`src/rtl/uart_tx_byte.sv`:
```
// Byte-wide UART transmitter with a valid/ready input and an internal baud tick counter.
// Frame: start, 8 data bits LSB first, optional parity, 1 or 2 stop bits.
module uart_tx_byte #(
    parameter int CLK_FREQ  = 50000000,
    parameter int BAUD      = 9600,
    parameter int PARITY    = 0,
    parameter int STOP_BITS = 1
) (
    input  logic       clk_50m,
    input  logic       rst_n,
    input  logic [7:0] tx_data,
    input  logic       tx_valid,
    output logic       tx_ready,
    output logic       tx_busy,
    output logic       txd
);

    localparam int BIT_CYCLES = CLK_FREQ / BAUD;
    localparam int CNT_W      = (BIT_CYCLES > 2) ? $clog2(BIT_CYCLES) : 1;
    localparam logic [CNT_W-1:0] BIT_LAST  = CNT_W'(BIT_CYCLES - 1);
    localparam logic [2:0]       STOP_LAST = 3'(STOP_BITS - 1);

    if (PARITY < 0 || PARITY > 2) begin : g_bad_parity
        $error("uart_tx_byte: PARITY must be 0, 1 or 2");
    end
    if (STOP_BITS != 1 && STOP_BITS != 2) begin : g_bad_stop
        $error("uart_tx_byte: STOP_BITS must be 1 or 2");
    end
    if (BIT_CYCLES < 2) begin : g_bad_baud
        $error("uart_tx_byte: CLK_FREQ/BAUD must be at least 2");
    end

    typedef enum logic [2:0] {
        S_IDLE,
        S_START,
        S_DATA,
        S_PARITY,
        S_STOP
    } state_t;

    state_t           state_q, state_d;
    logic [CNT_W-1:0] baud_q, baud_d;
    logic [2:0]       bit_q, bit_d;
    logic [7:0]       shift_q, shift_d;
    logic             par_q, par_d;
    logic             txd_q, txd_d;
    logic             ready_q, ready_d;
    logic             busy_q, busy_d;

    logic tick;
    logic frame_end;
    logic accept;

    assign tick      = (baud_q == BIT_LAST);
    assign frame_end = (state_q == S_STOP) && tick && (bit_q == STOP_LAST);
    // A byte already waiting when the last stop bit closes is taken on that
    // same edge, so consecutive frames abut with no idle cycle.
    assign accept    = tx_valid && (ready_q || frame_end);

    always_comb begin
        state_d = state_q;
        baud_d  = tick ? '0 : baud_q + 1'b1;
        bit_d   = bit_q;
        shift_d = shift_q;
        par_d   = par_q;
        txd_d   = txd_q;
        ready_d = ready_q;
        busy_d  = busy_q;

        unique case (state_q)
            S_IDLE: begin
                baud_d  = '0;
                ready_d = 1'b1;
                txd_d   = 1'b1;
            end
            S_START: begin
                if (tick) begin
                    state_d = S_DATA;
                    bit_d   = 3'd0;
                    txd_d   = shift_q[0];
                end
            end
            S_DATA: begin
                if (tick) begin
                    if (bit_q == 3'd7) begin
                        bit_d = 3'd0;
                        if (PARITY != 0) begin
                            state_d = S_PARITY;
                            txd_d   = par_q;
                        end else begin
                            state_d = S_STOP;
                            txd_d   = 1'b1;
                        end
                    end else begin
                        bit_d   = bit_q + 3'd1;
                        shift_d = {1'b0, shift_q[7:1]};
                        txd_d   = shift_q[1];
                    end
                end
            end
            S_PARITY: begin
                if (tick) begin
                    state_d = S_STOP;
                    bit_d   = 3'd0;
                    txd_d   = 1'b1;
                end
            end
            S_STOP: begin
                if (tick) begin
                    if (bit_q == STOP_LAST) begin
                        state_d = S_IDLE;
                        ready_d = 1'b1;
                        busy_d  = 1'b0;
                        txd_d   = 1'b1;
                    end else begin
                        bit_d = bit_q + 3'd1;
                    end
                end
            end
            default: begin
                state_d = S_IDLE;
            end
        endcase

        if (accept) begin
            state_d = S_START;
            baud_d  = '0;
            bit_d   = 3'd0;
            shift_d = tx_data;
            par_d   = (PARITY == 1) ? ~^tx_data : ^tx_data;
            txd_d   = 1'b0;
            ready_d = 1'b0;
            busy_d  = 1'b1;
        end
    end

    always_ff @(posedge clk_50m) begin
        if (!rst_n) begin
            state_q <= S_IDLE;
            baud_q  <= '0;
            bit_q   <= 3'd0;
            shift_q <= 8'd0;
            par_q   <= 1'b0;
            txd_q   <= 1'b1;
            ready_q <= 1'b0;
            busy_q  <= 1'b0;
        end else begin
            state_q <= state_d;
            baud_q  <= baud_d;
            bit_q   <= bit_d;
            shift_q <= shift_d;
            par_q   <= par_d;
            txd_q   <= txd_d;
            ready_q <= ready_d;
            busy_q  <= busy_d;
        end
    end

    assign tx_ready = ready_q;
    assign tx_busy  = busy_q;
    assign txd      = txd_q;

endmodule

```
`config.mk`:
```
export PLATFORM = ihp-sg13g2
export DESIGN_NAME = uart_tx_byte
export DESIGN_NICKNAME = d
export VERILOG_FILES = /design/src/rtl/uart_tx_byte.sv
export SDC_FILE = /design/constraint.sdc
export NUM_CORES = 1
export LEC_CHECK = 0
export BUFFER_PORTS_ARGS = -buffer_cell sg13g2_buf_4
export CORE_MARGIN = 18
export CORE_UTILIZATION = 63
export DETAILED_ROUTE_END_ITERATION = 10
export PLACE_DENSITY = 0.9
export SYNTH_ARGS = -nofsm -noshare
export SYNTH_HDL_FRONTEND = slang
export SYNTH_SLANG_ARGS = --single-unit
```
`constraint.sdc`:
```
create_clock -name clk_50m -period 2.45 [get_ports clk_50m]
set_input_delay 0.49 -clock clk_50m [delete_from_list [all_inputs] [get_ports clk_50m]]
set_output_delay 0.49 -clock clk_50m [all_outputs]
set_load 0.02 [all_outputs]
```
==> flow_summary.yaml, run 1 <==
clock_network:
  cts_max_level: 3
  cts.repair_timing.setup_buffer_count: 0
  tritoncts: "done"
  post_cts_hold_buffer_count: 0
  clock_tree.root_cell: "buf_2"
  clkSinkCount: 30
  cts.clk_slew.worst_paths_ns: 0.04
  clock_tree.buffer_depth: 2
  resized_cells_post_cts: 0
  clk-insertion-delay-late_ns: 0.24
  cts_buffers: 9
logic_synthesis:
  synth-seq-cells: 30
  synthDominantAreaCellType: "dfrbpq_1"
  post_synth_main_area_contributors: "dfrbpq_1 51%, nor2_1 7.8%, a21oi_1 4.7%"
  number_of_different_library_cells_in_the_post_synthesis_netlist: 26
  synth_warnings: 1
  postSynthCellCount: 176
  yosysSeqAreaShare_pct: 51.0
  synth_top_area_share_pct: 51.0
  synth.avg_cell_area_um2: 16.4
  combined_area_of_all_synthesized_cells_mm2: 0.00288
  synthFlopType: "dfrbpq_1"
worst_setup_path:
  cp_max_fo: 8
  setup.worst_path.class: "register to register"
  worst_ep_required_time_ns: 2.57
  worst-endpoint-arrival_ns: 1.70
  critical-path-max-stage-delay_ns: 0.36
  worstPathBufferInverterCount: 0
  setup.worst_path.end_class: "register"
  rrSetupSlack_ns: 0.87
  timing.critical_path.from_type: "register"
  cp_cell_sequence: "and2_2 -> nand4_1 -> or2_1 -> o21ai_1 -> or3_1 -> o21ai_1"
  critical_path.most_common_cell: "o21ai_1"
  timing.critical_path.slowest_stage_cell: "o21ai_1"
  cp_top_family: "simple AND/OR/NAND/NOR gates"
sta:
  relSlewSlack_pct: 84.2
  fin_crit_ns: 1.58
  min_period_over_period_pct: 64.4
  tightest_slew_ns: 0.397
  rsz0062_at_grt: "no"
  postLayoutSetupSlackWorst_ns: 0.871
  report.final.slew_viol_count: 0
  timing.setup.tns_ns: 0
  clock.fmax_mhz: 633
  finalClockSkew_ns: 0.00839
  hold_viol: 0
  finalSetupViolCount: 0
  max_fanout_violation_count: 0
placed_design:
  post-place-cells: 217
  gp_congestion: 0.482
  detailedPlacementHpwl_mm: 3.49
  numPortBuffers: 13
  post_dp_cell_area_mm2: 0.00324
  minimum_setup_slack_after_placement_ns: 0.909
die:
  ios: 14
  initial_cell_density_of_the_core_pct: 66.8
  dieHeight_um: 104
  well_tap_cell_count: 0
  die_w_um: 104
  core_mm2: 0.00432
  design.die.area_mm2: 0.0107
  rows: 17
power_and_ir_drop:
  ir_drop_uv: 3120
  leakagePower_nw: 73.2
  finalPower_mw: 0.935
  power_per_cell_area_mw_per_mm2: 280
final_layout:
  area_growth_syn_to_layout_pct: 15.7
  regArea_mm2: 0.00147
  cell_area_after_layout_mm2: 0.00334
  fillCellCount: 206
  drive_above_1_share_pct: 11.0
  antenna_cells_inserted: 0
  layout_commonest_cell: "nor2_1"
  multiInputGateArea_mm2: 0.00130
  finish.cell_count_without_fillers: 228
  final_net_count: 239
  most-common-layout-cells: "31 x nor2_1, 30 x dfrbpq_1, 30 x tiehi"
route:
  drt_iter0_markers: 94
  first_pass_iters: 4
  antenna_left: 0
  post_drt_wl_per_cell_um: 19.3
  post-route-drc-count: 0
  drt_wl_total_mm: 4.40
  routed_via_density: 5.75
  detailroute.via_count: 1311
hold_path:
  worstHoldPathType: "register to register"
status:
  outcome: "finished, final reports clean"
global_route:
  grt_first_pass_wirelength_mm: 7.68
  grt_start_max_net_pins: 9
  grt_antenna_before_repair: 0
  grt-ovfl-total: 0
  grt_pass1_vias: 1302
  track_usage_pct: 6.65
job:
  maxcap_viol_count: 0
state kept, by name (all words and copies together), names as in the netlist:
signal,count
tx_busy,1
tx_ready,1
txd,1
shift_q,8
bit_q,3
baud_q,13
state_q,3
stage by stage:
stage / hold WS [ns] / utilization, %
6_report: 0.310 / 77.3
3_3_place_gp: 0.280 / 75.1
3_5_place_dp: 0.299 / 75.1
2_1_floorplan: 0.267 / -
4_1_cts: 0.313 / 77.3
5_1_grt: 0.328 / 77.3
path summary, 6_finish.rpt:
path	start	end	cells after the start
max	baud_q[0]	txd	6
min	baud_q[0]	baud_q[0]	1
max reg2reg	baud_q[0]	txd	6
min reg2reg	baud_q[0]	baud_q[0]	1
metal layers:
metal / routed length (um) / GRT usage, %
Metal3: 1870 / 9.74
Metal5: 4 / 0
Metal4: 170 / 0
Metal2: 2360 / 18.0
power breakdown:
group          total (mW)  switching, mW  internal, mW
logic              0.0663         0.0364        0.0299
clock network       0.182          0.107        0.0741
registers           0.687        0.00765         0.680
final cells by class:
cell class | instances | area share (%)
multi-input combinational | 133 | 39.0
inverter | 7 | 1.14
tie | 30 | 6.53
timing repair buffer | 17 | 6.53
clock inverter | 2 | 0.326
sequential | 30 | 44.0
clock buffer | 9 | 2.45
synth_stat cells (5+ instances only):
master,instances
nor2b_1,5
nor2_1,31
inv_1,7
nand2_1,14
mux2_1,6
nand4_1,9
xor2_1,6
o21ai_1,15
a21oi_1,15
xnor2_1,6
nor3_1,6
dfrbpq_1,30
cell families (layout without fill, tap and decap cells):
| logic type | count (synthesis) | after routing | share of synthesized area, % |
|---|---|---|---|
| flip-flops | 30 | 30 | 51.0 |
| multiplexers | 6 | 6 | 3.78 |
| AND/OR/NAND/NOR | 85 | 85 | 25.9 |
| buffers and inverters | 12 | 35 | 3.65 |
| XOR/XNOR | 12 | 12 | 6.04 |
| other | 1 | 30 | 0.252 |
| AO/OA/AOI/OAI | 30 | 30 | 9.44 |
(Power assumes the default switching activity.)
==> inputs of run 2 (changes only) <==
--- a/config.mk
+++ b/config.mk
@@ -6,10 +6,11 @@
 export NUM_CORES = 1
 export LEC_CHECK = 0
 export BUFFER_PORTS_ARGS = -buffer_cell sg13g2_buf_4
+export CORE_ASPECT_RATIO = 1.2
 export CORE_MARGIN = 18
-export CORE_UTILIZATION = 63
+export CORE_UTILIZATION = 58
 export DETAILED_ROUTE_END_ITERATION = 10
-export PLACE_DENSITY = 0.9
+export PLACE_DENSITY = 0.84
 export SYNTH_ARGS = -nofsm -noshare
 export SYNTH_HDL_FRONTEND = slang
 export SYNTH_SLANG_ARGS = --single-unit
==> constraint.sdc (replaced) <==
create_clock -name clk_50m -period 1.6 [get_ports clk_50m]
set_input_delay 0.32 -clock clk_50m [delete_from_list [all_inputs] [get_ports clk_50m]]
set_output_delay 0.32 -clock clk_50m [all_outputs]
set_load 0.02 [all_outputs]
==> flow_summary.yaml, run 2 (same netlist as run 1, synthesis figures left out) <==
clock_network:
  tritoncts: "done"
  clock_tree.buffer_depth: 2
  clkSinkCount: 30
  resized_cells_post_cts: 0
  cts_buffers: 9
  cts.repair_timing.setup_buffer_count: 0
  cts_max_level: 3
  clk-insertion-delay-late_ns: 0.22
  post_cts_hold_buffer_count: 0
  clock_tree.root_cell: "buf_4"
  cts.clk_slew.worst_paths_ns: 0.04
job:
  maxcap_viol_count: 0
die:
  well_tap_cell_count: 0
  dieHeight_um: 113
  rows: 20
  core_mm2: 0.00483
  initial_cell_density_of_the_core_pct: 59.7
  ios: 14
  design.die.area_mm2: 0.0114
  die_w_um: 100
route:
  post-route-drc-count: 0
  highest-signal-layer: "Metal4"
  antenna_left: 0
  routed-wl-metal4_um: 106
  drt_iter0_markers: 53
  post_drt_wl_per_cell_um: 19.4
  first_pass_iters: 4
  routed_via_density: 5.58
  drt_wl_total_mm: 4.47
  metal3_routed_wl_mm: 1.76
  detailroute.via_count: 1283
  post_route_metal2_wirelength_mm: 2.61
placed_design:
  gp_congestion: 0.471
  numPortBuffers: 13
  detailedPlacementHpwl_mm: 3.44
  minimum_setup_slack_after_placement_ns: 0.180
final_layout:
  largest_reg_flops: 13
  postLayoutCoreUtil_pct: 70.5
  multiInputGateArea_mm2: 0.00130
  most-common-layout-cells: "31 x nor2_1, 30 x dfrbpq_1, 30 x tiehi"
  final_net_count: 241
  reg_with_most_ffs: "baud_q"
  layout_commonest_cell: "nor2_1"
  area_growth_syn_to_layout_pct: 18.0
  antenna_cells_inserted: 0
  regArea_mm2: 0.00147
  top_regs: "baud_q: 13 flops, shift_q: 8 flops"
  drive_above_1_share_pct: 11.3
  fillCellCount: 243
global_route:
  grt_first_pass_wirelength_mm: 7.47
  grt-ovfl-total: 0
  track_usage_pct: 6.29
  grt_start_max_net_pins: 9
  grt_antenna_before_repair: 0
  grt_pass1_vias: 1275
sta:
  relSlewSlack_pct: 87.6
  fin_crit_ns: 1.44
  postLayoutSetupSlackWorst_ns: 0.157
  tightest_slew_ns: 0.311
  finalClockSkew_ns: 0.00764
  finalSetupViolCount: 0
  report.final.slew_viol_count: 0
  rsz0062_at_grt: "no"
  timing.setup.tns_ns: 0
  min_period_over_period_pct: 90.2
  hold_viol: 0
  clock.fmax_mhz: 693
  max_fanout_violation_count: 0
worst_setup_path:
  worst-endpoint-arrival_ns: 1.53
  setup.worst_path.class: "register to register"
  cp_cell_sequence: "nor2b_1 -> nand4_1 -> or2_1 -> o21ai_1 -> buf_1 -> nor2_1 -> nor2_1"
  critical_path.most_common_cell: "nor2_1"
  worstSetupStartpoint: "baud_q[6]"
  timing.critical_path.from_type: "register"
  worst_ep_required_time_ns: 1.69
  worst_r2r_startpoint: "baud_q[6]"
  critical-path-max-stage-delay_ns: 0.25
  cp_top_family: "simple AND/OR/NAND/NOR gates"
  timing.critical_path.slowest_stage_cell: "nand4_1"
  setup.worst_path.end_class: "register"
  worstPathBufferInverterCount: 1
  cp_max_fo: 7
hold_path:
  worstHoldPathType: "primary input to register"
  hold_start: "tx_data[7]"
power_and_ir_drop:
  ir_drop_uv: 4700
  finalPower_mw: 1.55
  power_per_cell_area_mw_per_mm2: 454
  leakagePower_nw: 99.8
status:
  outcome: "finished, final reports clean"
[run 2: cell count changes in the layout (fill, tap and decap cells not counted), sizes merged]
cell | previous run | this run
buf | 26 | 28
[run 2: per-layer routing]
metal	vias up	track usage, %
Metal1	700	-
Metal2	553	17.0
Metal3	30	9.08
Metal4	0	0
Metal5	-	0
[run 2: per-stage QoR]
stage	cells	hold WS, ns	instance area [um^2]
detailed placement	219	0.283	3260
global route	230	0.263	3400
global placement	219	0.279	3260
floorplan	205	0.267	3090
CTS	230	0.269	3400
finish	230	0.273	3400
[run 2: layout make-up]
cell class	count	area share (%)
tie	30	6.40
sequential	30	43.2
timing repair buffer	19	6.88
inverter	7	1.12
clock inverter	2	0.320
multi-input combinational	133	38.2
clock buffer	9	3.84
[run 2: final timing paths]
path,endpoint,cells after the start,slack (ns)
max,shift_q[0],7,0.16
min,shift_q[7],3,0.27
max reg2reg,shift_q[0],7,0.16
min reg2reg,baud_q[0],1,0.29
[run 2: report_power, final]
group | internal [mW] | switching, mW | total (mW)
combinational | 0.0466 | 0.0548 | 0.101
sequential | 1.04 | 0.0123 | 1.06
clock | 0.209 | 0.178 | 0.387
[run 2: tightest hold or removal path, cell delays in order]
cell	delay, ns
buf_4	0.06
nand2_1	0.03
a21oi_1	0.05
==> inputs of run 3 (changes only) <==
--- a/config.mk
+++ b/config.mk
@@ -10,7 +10,7 @@
 export CORE_MARGIN = 18
 export CORE_UTILIZATION = 58
 export DETAILED_ROUTE_END_ITERATION = 10
-export PLACE_DENSITY = 0.84
+export PLACE_DENSITY = 0.81
 export SYNTH_ARGS = -nofsm -noshare
 export SYNTH_HDL_FRONTEND = slang
 export SYNTH_SLANG_ARGS = --single-unit
==> flow_summary.yaml, run 3 (same netlist as run 1, synthesis figures left out) <==
status:
  outcome: "finished, final reports clean"
final_layout:
  largest_reg_flops: 13
  postLayoutCoreUtil_pct: 70.7
  reg_with_most_ffs: "baud_q"
  antenna_cells_inserted: 0
  drive_above_1_share_pct: 11.3
  most-common-layout-cells: "30 x nor2_1, 30 x dfrbpq_1, 30 x tiehi"
  cell_area_after_layout_mm2: 0.00341
  top_regs: "baud_q: 13 flops, shift_q: 8 flops"
  final_net_count: 242
  area_growth_syn_to_layout_pct: 18.3
worst_setup_path:
  cp_cell_sequence: "and2_2 -> nand4_1 -> or2_1 -> o21ai_1 -> buf_1 -> or3_1 -> o21ai_1"
  timing.critical_path.slowest_stage_cell: "nand4_1"
  cp_max_fo: 8
  critical_path.most_common_cell: "o21ai_1"
  critical-path-max-stage-delay_ns: 0.25
  worst_ep_required_time_ns: 1.70
  worst-endpoint-arrival_ns: 1.55
  worst-r2r-cell-count: 7
  setup.worst_path.end_class: "register"
  setup.worst_path.class: "register to register"
  timing.critical_path.from_type: "register"
sta:
  rsz0062_at_grt: "yes"
  max_fanout_violation_count: 0
  hold_viol: 0
  tightest_slew_ns: 0.266
  relSlewSlack_pct: 89.4
  report.final.slew_viol_count: 0
  fin_crit_ns: 1.45
  min_period_over_period_pct: 90.6
  finalClockSkew_ns: 0.00467
  clock.fmax_mhz: 690
  timing.setup.tns_ns: 0
  finalSetupViolCount: 0
route:
  post_route_metal2_wirelength_mm: 2.58
  post_drt_wl_per_cell_um: 19.6
  routed_via_density: 5.76
  drt_wl_total_mm: 4.52
  metal3_routed_wl_mm: 1.79
  detailroute.via_count: 1331
  post-route-drc-count: 0
  drt_iter0_markers: 109
  antenna_left: 0
  routed-wl-metal4_um: 158
  first_pass_iters: 4
die:
  rows: 20
  core_mm2: 0.00483
  well_tap_cell_count: 0
  initial_cell_density_of_the_core_pct: 59.7
  ios: 14
  design.die.area_mm2: 0.0114
  die_w_um: 100
  dieHeight_um: 113
clock_network:
  cts.repair_timing.setup_buffer_count: 0
  clock_tree.buffer_depth: 2
  cts_buffers: 9
  clock_tree.root_cell: "buf_4"
  clk-insertion-delay-late_ns: 0.22
  tritoncts: "done"
  cts.clk_slew.worst_paths_ns: 0.04
  cts_max_level: 3
  clkSinkCount: 30
placed_design:
  numPortBuffers: 13
  post_dp_cell_area_mm2: 0.00327
  gp_congestion: 0.477
  detailedPlacementHpwl_mm: 3.38
global_route:
  grt_antenna_before_repair: 0
  grt_start_max_net_pins: 9
  grt_first_pass_wirelength_mm: 7.43
  grt_pass1_vias: 1267
  track_usage_pct: 6.22
  grt-ovfl-total: 0
power_and_ir_drop:
  ir_drop_uv: 3580
  leakagePower_nw: 107
  power_per_cell_area_mw_per_mm2: 453
hold_path:
  timing.hold.worst_path_depth: 3
  worstHoldPathType: "primary input to register"
job:
  maxcap_viol_count: 0
[run 3: final cells by class]
class	instances	area, um^2
Timing Repair Buffer	20	240
Fill cell	222	1420
Sequential cell	30	1470
Tie cell	30	218
Clock buffer	9	131
Clock inverter	2	10.9
Multi-Input combinational cell	133	1300
Inverter	7	38.1
[run 3: stage by stage]
step	hold slack, ns	setup WS, ns	total power [mW]	std cells
3_5_place_dp	0.292	0.211	1.17	220
5_1_grt	0.287	-0.00869	1.60	231
2_1_floorplan	0.267	0.368	1.13	205
6_report	0.295	0.150	1.55	231
4_1_cts	0.284	0.186	1.56	231
3_3_place_gp	0.279	0.227	1.16	220
[run 3: final timing paths]
kind	slack, ns	start	to
setup / recovery	0.15	baud_q[0]	txd
setup reg to reg	0.15	baud_q[0]	txd
hold / removal	0.29	tx_data[7]	shift_q[7]
hold reg to reg	0.30	baud_q[0]	baud_q[0]
[run 3: what timing repair did]
action,4_1_cts,5_1_grt
hold buffers,0,0
endpoints found under the setup margin,0,1
gates resized for setup,0,1
[run 3: power by group]
part           internal (mW)  switching [mW]  total [mW]
Clock                  0.209           0.179       0.388
Combinational         0.0466          0.0557       0.102
Sequential              1.04          0.0123        1.06
Total                   1.30           0.247        1.55
[run 3: routing by layer]
metal | global-route usage, % | up-vias | part of all wire (%)
Metal5 | 0 | - | 0
Metal4 | 0 | 0 | 3.5
Metal3 | 8.75 | 32 | 40
Metal2 | 17.1 | 599 | 57
Metal1 | - | 700 | -
[run 3: critical path: cells and delay by family (launching register included)]
kind	cells	cell delay, ns
flops	1	0.21
buf+inv	1	0.18
simple gates	4	0.77
compound gates	2	0.16
